<file path="src/rtl/sub_4bit_if.sv">
// Operand/result bundle for the registered subtractor.
// The master side drives the operands; the slave side (the subtractor) returns results.
interface sub_4bit_if #(
  parameter int WIDTH = 4
);
  logic             in_valid;
  logic [WIDTH-1:0] a;
  logic [WIDTH-1:0] b;
  logic             cin;
  logic [WIDTH-1:0] sum;
  logic             cout;
  logic             overflow;
  logic             zero;
  logic             out_valid;

  modport master (
    output in_valid, a, b, cin,
    input  sum, cout, overflow, zero, out_valid
  );

  modport slave (
    input  in_valid, a, b, cin,
    output sum, cout, overflow, zero, out_valid
  );
endinterface

</file>
<file path="src/rtl/sub_4bit.sv">
// Registered two's-complement subtractor: {cout,sum} = a + ~b + cin.
// cin=1 gives a-b (cout=1 means no borrow); cin=0 gives a-b-1 for borrow chaining.
// Also reports signed overflow and a zero result. One cycle of latency, no backpressure.
module sub_4bit #(
  parameter int WIDTH = 4
) (
  input  logic       clk,
  input  logic       rst,
  sub_4bit_if.slave  bus
);

  logic [WIDTH:0]   full_sum;
  logic [WIDTH-1:0] sum_d, sum_q;
  logic             cout_d, cout_q;
  logic             overflow_d, overflow_q;
  logic             zero_d, zero_q;
  logic             out_valid_d, out_valid_q;

  // Signed overflow of a - b: operand signs differ and the result sign departs from the minuend.
  function automatic logic sub_overflow(input logic [WIDTH-1:0] op_a,
                                        input logic [WIDTH-1:0] op_b,
                                        input logic [WIDTH-1:0] res);
    return (op_a[WIDTH-1] != op_b[WIDTH-1]) && (res[WIDTH-1] != op_a[WIDTH-1]);
  endfunction

  // Next result: computed when an operation is accepted, otherwise the last result is held.
  always_comb begin
    full_sum    = {1'b0, bus.a} + {1'b0, ~bus.b} + {{WIDTH{1'b0}}, bus.cin};
    sum_d       = sum_q;
    cout_d      = cout_q;
    overflow_d  = overflow_q;
    zero_d      = zero_q;
    out_valid_d = 1'b0;
    if (bus.in_valid) begin
      sum_d       = full_sum[WIDTH-1:0];
      cout_d      = full_sum[WIDTH];
      overflow_d  = sub_overflow(bus.a, bus.b, full_sum[WIDTH-1:0]);
      zero_d      = (full_sum[WIDTH-1:0] == '0);
      out_valid_d = 1'b1;
    end
  end

  // Result register; reset clears everything and discards any in-flight operation.
  always_ff @(posedge clk) begin
    if (rst) begin
      sum_q       <= '0;
      cout_q      <= 1'b0;
      overflow_q  <= 1'b0;
      zero_q      <= 1'b0;
      out_valid_q <= 1'b0;
    end else begin
      sum_q       <= sum_d;
      cout_q      <= cout_d;
      overflow_q  <= overflow_d;
      zero_q      <= zero_d;
      out_valid_q <= out_valid_d;
    end
  end

  assign bus.sum       = sum_q;
  assign bus.cout      = cout_q;
  assign bus.overflow  = overflow_q;
  assign bus.zero      = zero_q;
  assign bus.out_valid = out_valid_q;

endmodule

</file>
<file path="src/flat_wrapper.sv">
// flat-port wrapper written by rule: the top's interface ports become plain ports
module sub_4bit_flat 
#(
  parameter int WIDTH = 4
)
  (clk, rst, bus_in_valid, bus_a, bus_b, bus_cin, bus_sum, bus_cout, bus_overflow, bus_zero, bus_out_valid);
  sub_4bit_if #(.WIDTH(WIDTH)) bus_i ();
  input  logic clk;
  input  logic rst;
  input wire logic [$bits(bus_i.in_valid)-1:0] bus_in_valid;
  input wire logic [$bits(bus_i.a)-1:0] bus_a;
  input wire logic [$bits(bus_i.b)-1:0] bus_b;
  input wire logic [$bits(bus_i.cin)-1:0] bus_cin;
  output wire logic [$bits(bus_i.sum)-1:0] bus_sum;
  output wire logic [$bits(bus_i.cout)-1:0] bus_cout;
  output wire logic [$bits(bus_i.overflow)-1:0] bus_overflow;
  output wire logic [$bits(bus_i.zero)-1:0] bus_zero;
  output wire logic [$bits(bus_i.out_valid)-1:0] bus_out_valid;
  assign bus_i.in_valid = bus_in_valid;
  assign bus_i.a = bus_a;
  assign bus_i.b = bus_b;
  assign bus_i.cin = bus_cin;
  assign bus_sum = bus_i.sum;
  assign bus_cout = bus_i.cout;
  assign bus_overflow = bus_i.overflow;
  assign bus_zero = bus_i.zero;
  assign bus_out_valid = bus_i.out_valid;
  sub_4bit #(.WIDTH(WIDTH)) u_core (.clk(clk), .rst(rst), .bus(bus_i));
endmodule
</file>
<file path="config.mk">
export PLATFORM = asap7
export DESIGN_NAME = sub_4bit_flat
export DESIGN_NICKNAME = d
export VERILOG_FILES = /design/src/rtl/sub_4bit_if.sv /design/src/rtl/sub_4bit.sv /design/src/flat_wrapper.sv
export SDC_FILE = /design/constraint.sdc
export NUM_CORES = 1
export LEC_CHECK = 0
export BUFFER_PORTS_ARGS = -buffer_cell BUFx2_ASAP7_75t_R
export CORE_AREA = 1 1 5.1 5.3
export CORNER = BC
export DETAILED_ROUTE_END_ITERATION = 8
export DIE_AREA = 0 0 6.1 6.3
export GPL_ROUTABILITY_DRIVEN = 1
export PLACE_DENSITY = 0.67
export SLEW_MARGIN = 20
export SYNTH_ARGS = -nofsm -noshare
export SYNTH_HDL_FRONTEND = slang
export SYNTH_SLANG_ARGS = --single-unit
</file>
<file path="constraint.sdc">
# times in ps, capacitances in fF
create_clock -name clk -period 670 [get_ports clk]
set_clock_uncertainty 10 [all_clocks]
set_input_delay 134 -clock clk [delete_from_list [all_inputs] [get_ports clk]]
set_output_delay 134 -clock clk [all_outputs]
set_load 3 [all_outputs]
</file>
Word-level counts from Yosys, hierarchy flattened --
Cells that the tools add are included.
Operators by class: equal/unequal tests 2, bitwise gates (word level) 1, $add $sub $neg 2, muxes and demuxes 1, reductions and logical operators 2
Operator list (number):
- 4-bit by 4-bit adder with 5-bit output | 1
- 5-bit by 1-bit adder with 5-bit output | 1
- 4-bit zero test | 1
- 4-bit NOT | 1
- 1-bit inequality test | 2
- 1-bit logical AND | 1
- 1-bit 2-to-1 mux | 1
Storage, ports and cells: bits in registers 8, output and inout bits 8, logic and storage cells 13

Depth between registers and ports, before layout --
Gate-level depths: netlist (run 1).
depth in word-level cells 5, depth in mapped cells 9

Least setup slack after synthesis (run 1) --
OpenSTA, ideal clock, no wires.
path type input -> register, start in bus_cin, end reg u_core.zero_q (netlist: u_core.bus.zero), data arrival time 305.7 ps, library setup time 15.2 ps, path slack 339.1 ps, cell stages on the path 9, buffers on the path 0, cells stage by stage INVx1 FAx1 MAJx2 MAJx2 INVx1 FAx1 OR5x1 OA21x2 NOR2x1
Between the ends: longest elaborated chain between the ends 2
Ends and longest elaborated chain:
- start: declaration | line flat_wrapper.sv:13 | input wire logic [$bits(bus_i.cin)-1:0] bus_cin;
- 5-bit by 1-bit adder with 5-bit output | line sub_4bit.sv:28 | full_sum = {1'b0, bus.a} + {1'b0, ~bus.b} + {{WIDTH{1'b0}}, bus.cin};
- net u_core.full_sum[3] | line sub_4bit.sv:12 | logic [WIDTH:0] full_sum;
- 4-bit zero test | line sub_4bit.sv:38 | zero_d = (full_sum[WIDTH-1:0] == '0);
- end signal: assignment | line sub_4bit.sv:55 | zero_q <= zero_d;
- end: declaration | line sub_4bit.sv:16 | logic zero_d, zero_q;
The timed path passes the listed nets, and every way through them passes these cells. A chain may end at the register's enable or synchronous reset.

Worst setup path in the final report (run 1) --
Ends and elaborated chain as after synthesis.

==> impl_metrics.py, run 1 <==
metrics = {
    "timing": {
        "setup_slack_ps": 352,
        "final.min_clock_period_ps": 318,
        "clock.fmax_ghz": 3.15,
        "slew_viol_final": 0,
        "tns_ps": 0,
        "rsz0062_at_grt": "no",
        "tightest_slew_ps": 48.6,
        "finalHoldViolCount": 0,
        "min_period_over_period_pct": 47.4,
        "setup_violations": 0,
        "maxSlewHeadroom_pct": 84.8,
    },
    "grt": {
        "grt_start_max_net_pins": 10,
        "grt_overflow": 0,
        "track_usage_pct": 3.74,
        "first_global_vias": 477,
        "grt_pass1_wl_um": 178,
    },
    "placed_design": {
        "hpwlAfterDp_um": 87.6,
        "place_ws_ps": 318,
        "port_buffers": 19,
        "place_area_um2": 8.56,
        "routabilityCongestion": 0.458,
    },
    "layout": {
        "fin_nets": 91,
        "syn_to_final_growth_pct": 37.8,
        "final_area_um2": 8.78,
        "diodes": 0,
        "drive_gt1_share_pct": 47.3,
        "register_area_um2": 2.33,
        "fillers": 100,
        "multi_input_area_um2": 3.13,
    },
    "clock_tree": {
        "htree_levels": 1,
        "cts_root_buffer": "BUFx2",
        "cts_resized": 0,
        "clk_latency_ps": 27,
        "clk_pin_slew_worst_paths_ps": 11,
        "cts_tree": "done",
        "cts_buffers": 3,
        "post-cts-setup-buffer-count": 0,
        "ctsHoldBuffers": 0,
        "clock_sinks": 8,
        "cts_buffer_depth": 2,
    },
    "critical_path": {
        "reg2regPathDepth": 3,
        "reg2reg_slack_ps": 576,
        "r2r_end": "u_core.bus.overflow",
        "critPathLaunch": "bus_cin",
        "crit_end": "u_core.bus.zero",
        "cp_max_fo": 3,
        "endpoint_kind": "flop",
        "required_ps": 679,
        "cpMaxStageDelayCell": "FAx1",
        "crit_path_max_incr_delay_ps": 37,
        "r2r_start": "u_core.bus.overflow",
        "cp-start-kind": "input pin",
        "crit_chain": "BUFx2, INVx1, FAx1, MAJx2, MAJx2, INVx1, FAx1, OR5x1, OA21x2, NOR2x1",
        "critical_path_class": "input pin to flop",
        "arrival_ps": 327,
    },
    "die": {
        "dieHeight_um": 6.30,
        "core_um2": 16.4,
        "fp-row-count": 15,
        "fp.dieW_um": 6.10,
        "start_util_pct": 38.8,
        "dieArea_um2": 38.4,
        "pin_count": 20,
    },
    "power": {
        "p_per_area_mw_per_mm2": 5260,
        "peakVddDrop_mv": 0.982,
        "clkPwrFrac_pct": 25.6,
        "switchingPower_mw": 0.0137,
        "p_int_mw": 0.0325,
        "cellLeakagePower_nw": 5.02,
        "p_comb_share_pct": 30.1,
        "seqPwrFrac_pct": 44.3,
        "swShare_pct": 29.6,
    },
    "route": {
        "firstDrtPassIters": 2,
        "drt_iter0_markers": 4,
        "drt-wirelength-per-cell_um": 0.952,
        "via_per_inst": 4.41,
        "drtAntennaViolNets": 0,
        "wl_um": 99,
        "drc": 0,
        "vias": 459,
    },
    "logic_synthesis": {
        "netlist.area_leader.share_pct": 36.6,
        "yosysSeqAreaShare_pct": 36.6,
        "synth.area.top_cells": "DFFHQNx1, INVx1, FAx1",
        "ys_ff_latch": 8,
        "synth_area_um2": 6.37,
        "ys_types": 18,
        "syn_area_per_cell_um2": 0.120,
        "netlist_instances": 53,
        "synth_area_leader_cell": "DFFHQNx1",
        "syn_nets": 68,
        "ys_warn_count": 1,
    },
    "worst_hold_path": {
        "hp-start": "u_core.bus.zero",
        "hold_path.class": "flop to flop",
    },
    "run_status": {
        "status": "complete, no violations",
    },
    "job": {
        "drv_cap": 0,
    },
}
final cells by class:
| type | instances | area share [%] |
|---|---|---|
| Clock buffer | 3 | 2.49 |
| Inverter | 18 | 9.47 |
| Multi-Input combinational cell | 26 | 35.7 |
| Sequential cell | 8 | 26.6 |
| Tap cell | 30 | 9.97 |
| Timing Repair Buffer | 19 | 15.8 |
metrics by stage:
stage / total power [mW] / utilization [%] / hold WS (ps) / std cells
floorplan: 0.0309 / - / 36.0 / 53
global placement: 0.0349 / 52.2 / 38.5 / 101
detailed placement: 0.0350 / 52.2 / 38.6 / 101
CTS: 0.0465 / 53.5 / 39.1 / 104
global route: 0.0479 / 53.5 / 39.6 / 104
finish: 0.0462 / 53.5 / 38.6 / 104
how the worst min path moves through the flow:
stage,end,cells after the start
after floorplan,u_core.bus.zero,2
after global placement,u_core.bus.zero,2
after detailed placement,u_core.bus.zero,2
after CTS,u_core.bus.zero,2
after global routing,u_core.bus.zero,2
final,u_core.bus.zero,2
registers in the layout, indices dropped and copies added, names as in the netlist:
name,flops
u_core.bus.cout,1
u_core.bus.out_valid,1
u_core.bus.overflow,1
u_core.bus.sum,4
u_core.bus.zero,1
cells in the final DEF, fill, tap and decap left out, drive strengths merged:
| master | count |
|---|---|
| XNOR2 | 2 |
| OR3 | 2 |
| OR4 | 1 |
| MAJ | 2 |
| BUF | 22 |
| AND5 | 1 |
| NAND2 | 4 |
| NOR2 | 2 |
| OA211 | 4 |
| FA | 3 |
| OR5 | 1 |
| DFFHQN | 8 |
| AND2 | 1 |
| INV | 18 |
| OA21 | 3 |
worst max-delay path: cells and delay by family:
kind	cells	cell delay (ps)
and+or+nand+nor	2	41
AOI/OAI and AO/OA	1	14
adders and majority gates	4	108
buffers and inverters	3	29
synthesized netlist by cell type:
library cell,count
XNOR2x1,2
OR3x1,1
INVx1,16
AND5x1,1
INVx3,1
OR5x1,1
OR4x1,1
NOR2x1,2
NAND2x1,4
FAx1,3
OR3x2,1
INVx2,1
MAJx2,2
OA21x2,3
AND2x2,1
DFFHQNx1,8
OA211x2,4
BUFx2,1
power groups by stage:
stage / Sequential (mW) / Clock, mW / Combinational [mW]
4_1_cts: 0.0205 / 0.0120 / 0.0140
3_5_place_dp: 0.0210 / 0 / 0.0140
3_3_place_gp: 0.0210 / 0 / 0.0140
6_report: 0.0205 / 0.0118 / 0.0139
5_1_grt: 0.0205 / 0.0128 / 0.0146
2_1_floorplan: 0.0209 / 0 / 0.00995
per-layer routing:
| layer | wire, um | global-route usage (%) | part of all wire (%) | vias to the layer above |
|---|---|---|---|---|
| M1 | - | - | - | 195 |
| M2 | 31 | 5.79 | 31 | 225 |
| M3 | 43 | 6.18 | 43 | 28 |
| M4 | 16 | 3.21 | 16 | 11 |
| M5 | 8 | 3.70 | 8.1 | 0 |
| M6 | 0 | 0 | 0 | 0 |
| M7 | 0 | 0 | 0 | - |
cells by family after synthesis:
| kind of cell | synth area share, % |
|---|---|
| compound gates | 12.1 |
| xor+xnor | 5.49 |
| fa+ha+maj | 13.7 |
| simple gates | 17.8 |
| buf+inv | 14.2 |
| flops | 36.6 |
Note: power is estimated with default switching activity, not from simulation.
==> run 2, diff against run 1 <==
Settings changed: PLACE_DENSITY 0.67 to 0.69.
Clock period 670 ps to 260 ps, I/O delays scaled along.
==> run 2 against run 1 <==
Non-clock buffer count up 2. Critical path depth unchanged. Sequential share of layout area down 0.52 points. Total power rose to 2.6 times the previous value. Largest cell class unchanged. Worst hold slack worse by 13 ps. Critical path type unchanged. Register-to-register slack worse by 410 ps. Final cell count up 1.9%.
==> impl_metrics.py, run 2 (synthesis results as in run 1) <==
metrics = {
    "power": {
        "cellLeakagePower_nw": 5.15,
        "p_comb_share_pct": 30.9,
        "seqPwrFrac_pct": 43.6,
        "swShare_pct": 29.7,
        "peakVddDrop_mv": 3.30,
        "p_int_mw": 0.0850,
        "switchingPower_mw": 0.0359,
        "p_per_area_mw_per_mm2": 13500,
        "clkPwrFrac_pct": 25.6,
    },
    "route": {
        "vias": 453,
        "via_per_inst": 4.27,
        "drc": 0,
        "drt-wirelength-per-cell_um": 0.953,
        "drt_iter0_markers": 25,
        "drtAntennaViolNets": 0,
        "firstDrtPassIters": 2,
        "wl_um": 101,
    },
    "timing": {
        "min_period_over_period_pct": 86.8,
        "tightest_slew_ps": 45.7,
        "clock.fmax_ghz": 4.43,
        "rsz0062_at_grt": "no",
        "final.min_clock_period_ps": 226,
        "whs_ps": 25.5,
        "maxSlewHeadroom_pct": 85.7,
        "slew_viol_final": 0,
        "setup_violations": 0,
        "finalHoldViolCount": 0,
    },
    "die": {
        "start_util_pct": 38.8,
        "pin_count": 20,
        "core_um2": 16.4,
        "fp-row-count": 15,
        "fp.dieW_um": 6.10,
        "dieHeight_um": 6.30,
        "dieArea_um2": 38.4,
    },
    "run_status": {
        "status": "complete, no violations",
    },
    "critical_path": {
        "cp-start-kind": "input pin",
        "critPathLaunch": "bus_cin",
        "r2r_start": "u_core.bus.overflow",
        "critical_path_class": "input pin to flop",
        "crit_end": "u_core.bus.zero",
        "reg2regPathDepth": 3,
        "endpoint_kind": "flop",
        "r2r_end": "u_core.bus.overflow",
        "reg2reg_slack_ps": 166,
        "cp_max_fo": 2,
        "required_ps": 269,
        "arrival_ps": 235,
    },
    "grt": {
        "grt_pass1_wl_um": 182,
        "grt_start_max_net_pins": 10,
        "track_usage_pct": 3.87,
        "grt_overflow": 0,
        "first_global_vias": 491,
    },
    "layout": {
        "syn_to_final_growth_pct": 40.5,
        "fin_nets": 93,
        "layout_commonest_cell": "BUFx2",
        "final_area_um2": 8.95,
        "fillers": 107,
        "largest_register_ffs": 4,
        "drive_gt1_share_pct": 48.7,
        "final_cell_mix": "BUFx2, INVx1, DFFHQNx1",
        "diodes": 0,
    },
    "clock_tree": {
        "cts_buffers": 3,
        "ctsHoldBuffers": 0,
        "cts_root_buffer": "BUFx2",
        "post-cts-setup-buffer-count": 0,
        "cts_buffer_depth": 2,
        "cts_tree": "done",
        "clock_sinks": 8,
        "cts_resized": 0,
        "clk_latency_ps": 27,
        "htree_levels": 1,
        "clk_pin_slew_worst_paths_ps": 11,
    },
    "placed_design": {
        "hpwlAfterDp_um": 90.5,
        "routabilityCongestion": 0.461,
        "port_buffers": 19,
        "place_area_um2": 8.73,
    },
    "job": {
        "drv_cap": 0,
    },
    "worst_hold_path": {
        "hold_path.class": "input pin to flop",
    },
}
==> run 2: cell count changes in the layout (fill, tap and decap cells not counted) <==
cell,change
BUFx3,+2
==> run 2: per-layer routing <==
metal,routed length (um),global-route usage (%)
M7,0,0
M5,9,3.70
M2,30,6.09
M3,45,6.75
M4,16,2.87
M6,0,0
==> run 2: worst min path at each step <==
stage,start,end,cells after the start
CTS,rst,u_core.bus.zero,2
finish,rst,u_core.bus.zero,2
global route,rst,u_core.bus.zero,2
detailed placement,u_core.bus.zero,u_core.bus.zero,2
global placement,u_core.bus.zero,u_core.bus.zero,2
floorplan,u_core.bus.zero,u_core.bus.zero,2
==> run 2: final cells by class <==
type	count	area, um^2	area share (%)
clock buffers	3	0.219	2.44
flip-flops and latches	8	2.33	26.1
inverters	18	0.831	9.28
well taps	30	0.875	9.77
repair buffers	21	1.56	17.4
multi-input cells	26	3.13	35.0
==> run 2: per-stage QoR <==
step / util [%] / TNS, ps / cells / setup WS [ps] / power [mW]
2_1_floorplan: - / 0 / 53 / 11.1 / 0.0795
3_3_place_gp: 53.2 / 0 / 103 / 3.87 / 0.0915
3_5_place_dp: 53.2 / -0.848 / 103 / -0.848 / 0.0917
4_1_cts: 54.6 / 0 / 106 / 34.3 / 0.122
5_1_grt: 54.6 / 0 / 106 / 26.0 / 0.125
6_report: 54.6 / 0 / 106 / 34.4 / 0.121
==> run 2: power by group through the flow <==
stage          clock network (mW)  logic [mW]  registers [mW]
4_1_cts                    0.0313      0.0378          0.0527
3_5_place_dp                    0      0.0377          0.0540
2_1_floorplan                   0      0.0256          0.0539
3_3_place_gp                    0      0.0375          0.0540
6_report                   0.0309      0.0373          0.0527
5_1_grt                    0.0327      0.0393          0.0529
==> run 2: critical path, cell delays in order <==
cell    delay [ps]
BUFx2           11
INVx1            9
FAx1            18
MAJx2           24
MAJx2           20
INVx1            9
FAx1            35
OR5x1           34
OA21x2          14
NOR2x1           7
==> run 3, diff against run 2 <==
Settings changed: MAX_ROUTING_LAYER from default to M5.
==> run 3 against run 2 <==
Flip-flop and latch count unchanged. Fmax up 0.16%. Wire length down 4.0%. Register-to-register slack hardly changed. Final area did not move. Combinational power hardly changed. Sequential share of layout area did not move. Global-route usage increased by 0.96 points. First-iteration DRC count down 84%. Final cell count unchanged. Critical endpoint unchanged. Largest cell class unchanged. Largest power group unchanged.
==> impl_metrics.py, run 3 (synthesis results as in run 1) <==
metrics = {
    "clock_tree": {
        "clock_sinks": 8,
        "htree_levels": 1,
        "post-cts-setup-buffer-count": 0,
        "cts_buffers": 3,
        "clk_latency_ps": 27,
        "clk_pin_slew_worst_paths_ps": 11,
        "ctsHoldBuffers": 0,
        "cts_root_buffer": "BUFx2",
        "cts_tree": "done",
        "cts_buffer_depth": 2,
        "cts_resized": 0,
    },
    "critical_path": {
        "cp_max_fo": 2,
        "required_ps": 269,
        "r2r_end": "u_core.bus.overflow",
        "crit_end": "u_core.bus.zero",
        "reg2reg_slack_ps": 165,
        "arrival_ps": 235,
        "r2r_start": "u_core.bus.overflow",
        "endpoint_kind": "flop",
        "cp-start-kind": "input pin",
        "reg2regPathDepth": 3,
        "critPathLaunch": "bus_cin",
        "critical_path_class": "input pin to flop",
    },
    "route": {
        "wl_um": 97,
        "highest_layer": "M5",
        "drt_iter0_markers": 4,
        "drc": 0,
        "firstDrtPassIters": 2,
        "wl_m3_um": 43,
        "wl_m2_um": 35,
        "drt-wirelength-per-cell_um": 0.915,
        "drtAntennaViolNets": 0,
        "m4WireLength_um": 9,
        "via_per_inst": 4.34,
        "vias": 460,
    },
    "power": {
        "peakVddDrop_mv": 2.63,
        "p_per_area_mw_per_mm2": 13500,
        "cellLeakagePower_nw": 5.15,
    },
    "die": {
        "dieArea_um2": 38.4,
        "dieHeight_um": 6.30,
        "pin_count": 20,
        "core_um2": 16.4,
        "fp.dieW_um": 6.10,
        "fp-row-count": 15,
        "start_util_pct": 38.8,
    },
    "grt": {
        "grt_start_max_net_pins": 10,
        "grt_overflow": 0,
        "first_global_vias": 482,
        "grt_pass1_wl_um": 180,
        "track_usage_pct": 4.83,
    },
    "timing": {
        "setup_slack_ps": 34.8,
        "finalHoldViolCount": 0,
        "whs_ps": 25.7,
        "maxSlewHeadroom_pct": 85.8,
        "rsz0062_at_grt": "no",
        "setup_violations": 0,
        "tns_ps": 0,
        "final.min_clock_period_ps": 225,
        "clock.fmax_ghz": 4.44,
        "tightest_slew_ps": 45.4,
        "slew_viol_final": 0,
        "min_period_over_period_pct": 86.6,
    },
    "layout": {
        "largest_register_ffs": 4,
        "fin_nets": 93,
        "syn_to_final_growth_pct": 40.5,
        "diodes": 0,
        "fin_cells": 106,
        "final_util_pct": 54.6,
        "layout_commonest_cell": "BUFx2",
        "final_cell_mix": "BUFx2, INVx1, DFFHQNx1",
        "drive_gt1_share_pct": 48.7,
    },
    "placed_design": {
        "port_buffers": 19,
        "place_ws_ps": -0.371,
        "hpwlAfterDp_um": 88.5,
        "dp_cells": 103,
        "routabilityCongestion": 0.507,
    },
    "job": {
        "drv_cap": 0,
    },
    "run_status": {
        "status": "complete, no violations",
    },
    "worst_hold_path": {
        "hold_path.class": "input pin to flop",
    },
}
run 3: cell counts in the layout (fill, tap and decap cells not counted):
Identical to the previous run, type by type.
run 3: how the worst min path moves through the flow:
| stage | start | to | slack [ps] | cells after the start |
|---|---|---|---|---|
| after floorplan | u_core.bus.zero | u_core.bus.zero | 36 | 2 |
| after global placement | u_core.bus.zero | u_core.bus.zero | 39 | 2 |
| after detailed placement | u_core.bus.zero | u_core.bus.zero | 39 | 2 |
| after CTS | rst | u_core.bus.zero | 25 | 2 |
| after global routing | rst | u_core.bus.zero | 26 | 2 |
| final | rst | u_core.bus.zero | 26 | 2 |
run 3: worst max-delay path: stages:
cell	delay (ps)
BUFx2	11
INVx1	9
FAx1	18
MAJx2	24
MAJx2	20
INVx1	9
FAx1	36
OR5x1	34
OA21x2	14
NOR2x1	6
run 3: metrics by stage:
step / total power, mW / area [um^2]
2_1_floorplan: 0.0795 / 6.37
3_3_place_gp: 0.0915 / 8.73
3_5_place_dp: 0.0916 / 8.73
4_1_cts: 0.121 / 8.95
5_1_grt: 0.124 / 8.95
6_report: 0.120 / 8.95
run 3: per-layer routing:
metal,track usage (%),vias up
M7,-,-
M6,-,0
M5,3.48,0
M4,1.15,11
M3,6.67,32
M2,7.10,218
M1,-,199
run 3: layout make-up:
class,count,area (um^2)
Fill cell,107,7.45
Timing Repair Buffer,21,1.56
Tap cell,30,0.875
Inverter,18,0.831
Multi-Input combinational cell,26,3.13
Clock buffer,3,0.219
Sequential cell,8,2.33
run 3: report_power, final:
part / switching, mW / leakage [nW] / internal, mW
sequential: 0.00178 / 1.29 / 0.0510
clock: 0.0151 / 0.130 / 0.0154
combinational: 0.0186 / 3.73 / 0.0186
total: 0.0354 / 5.15 / 0.0850
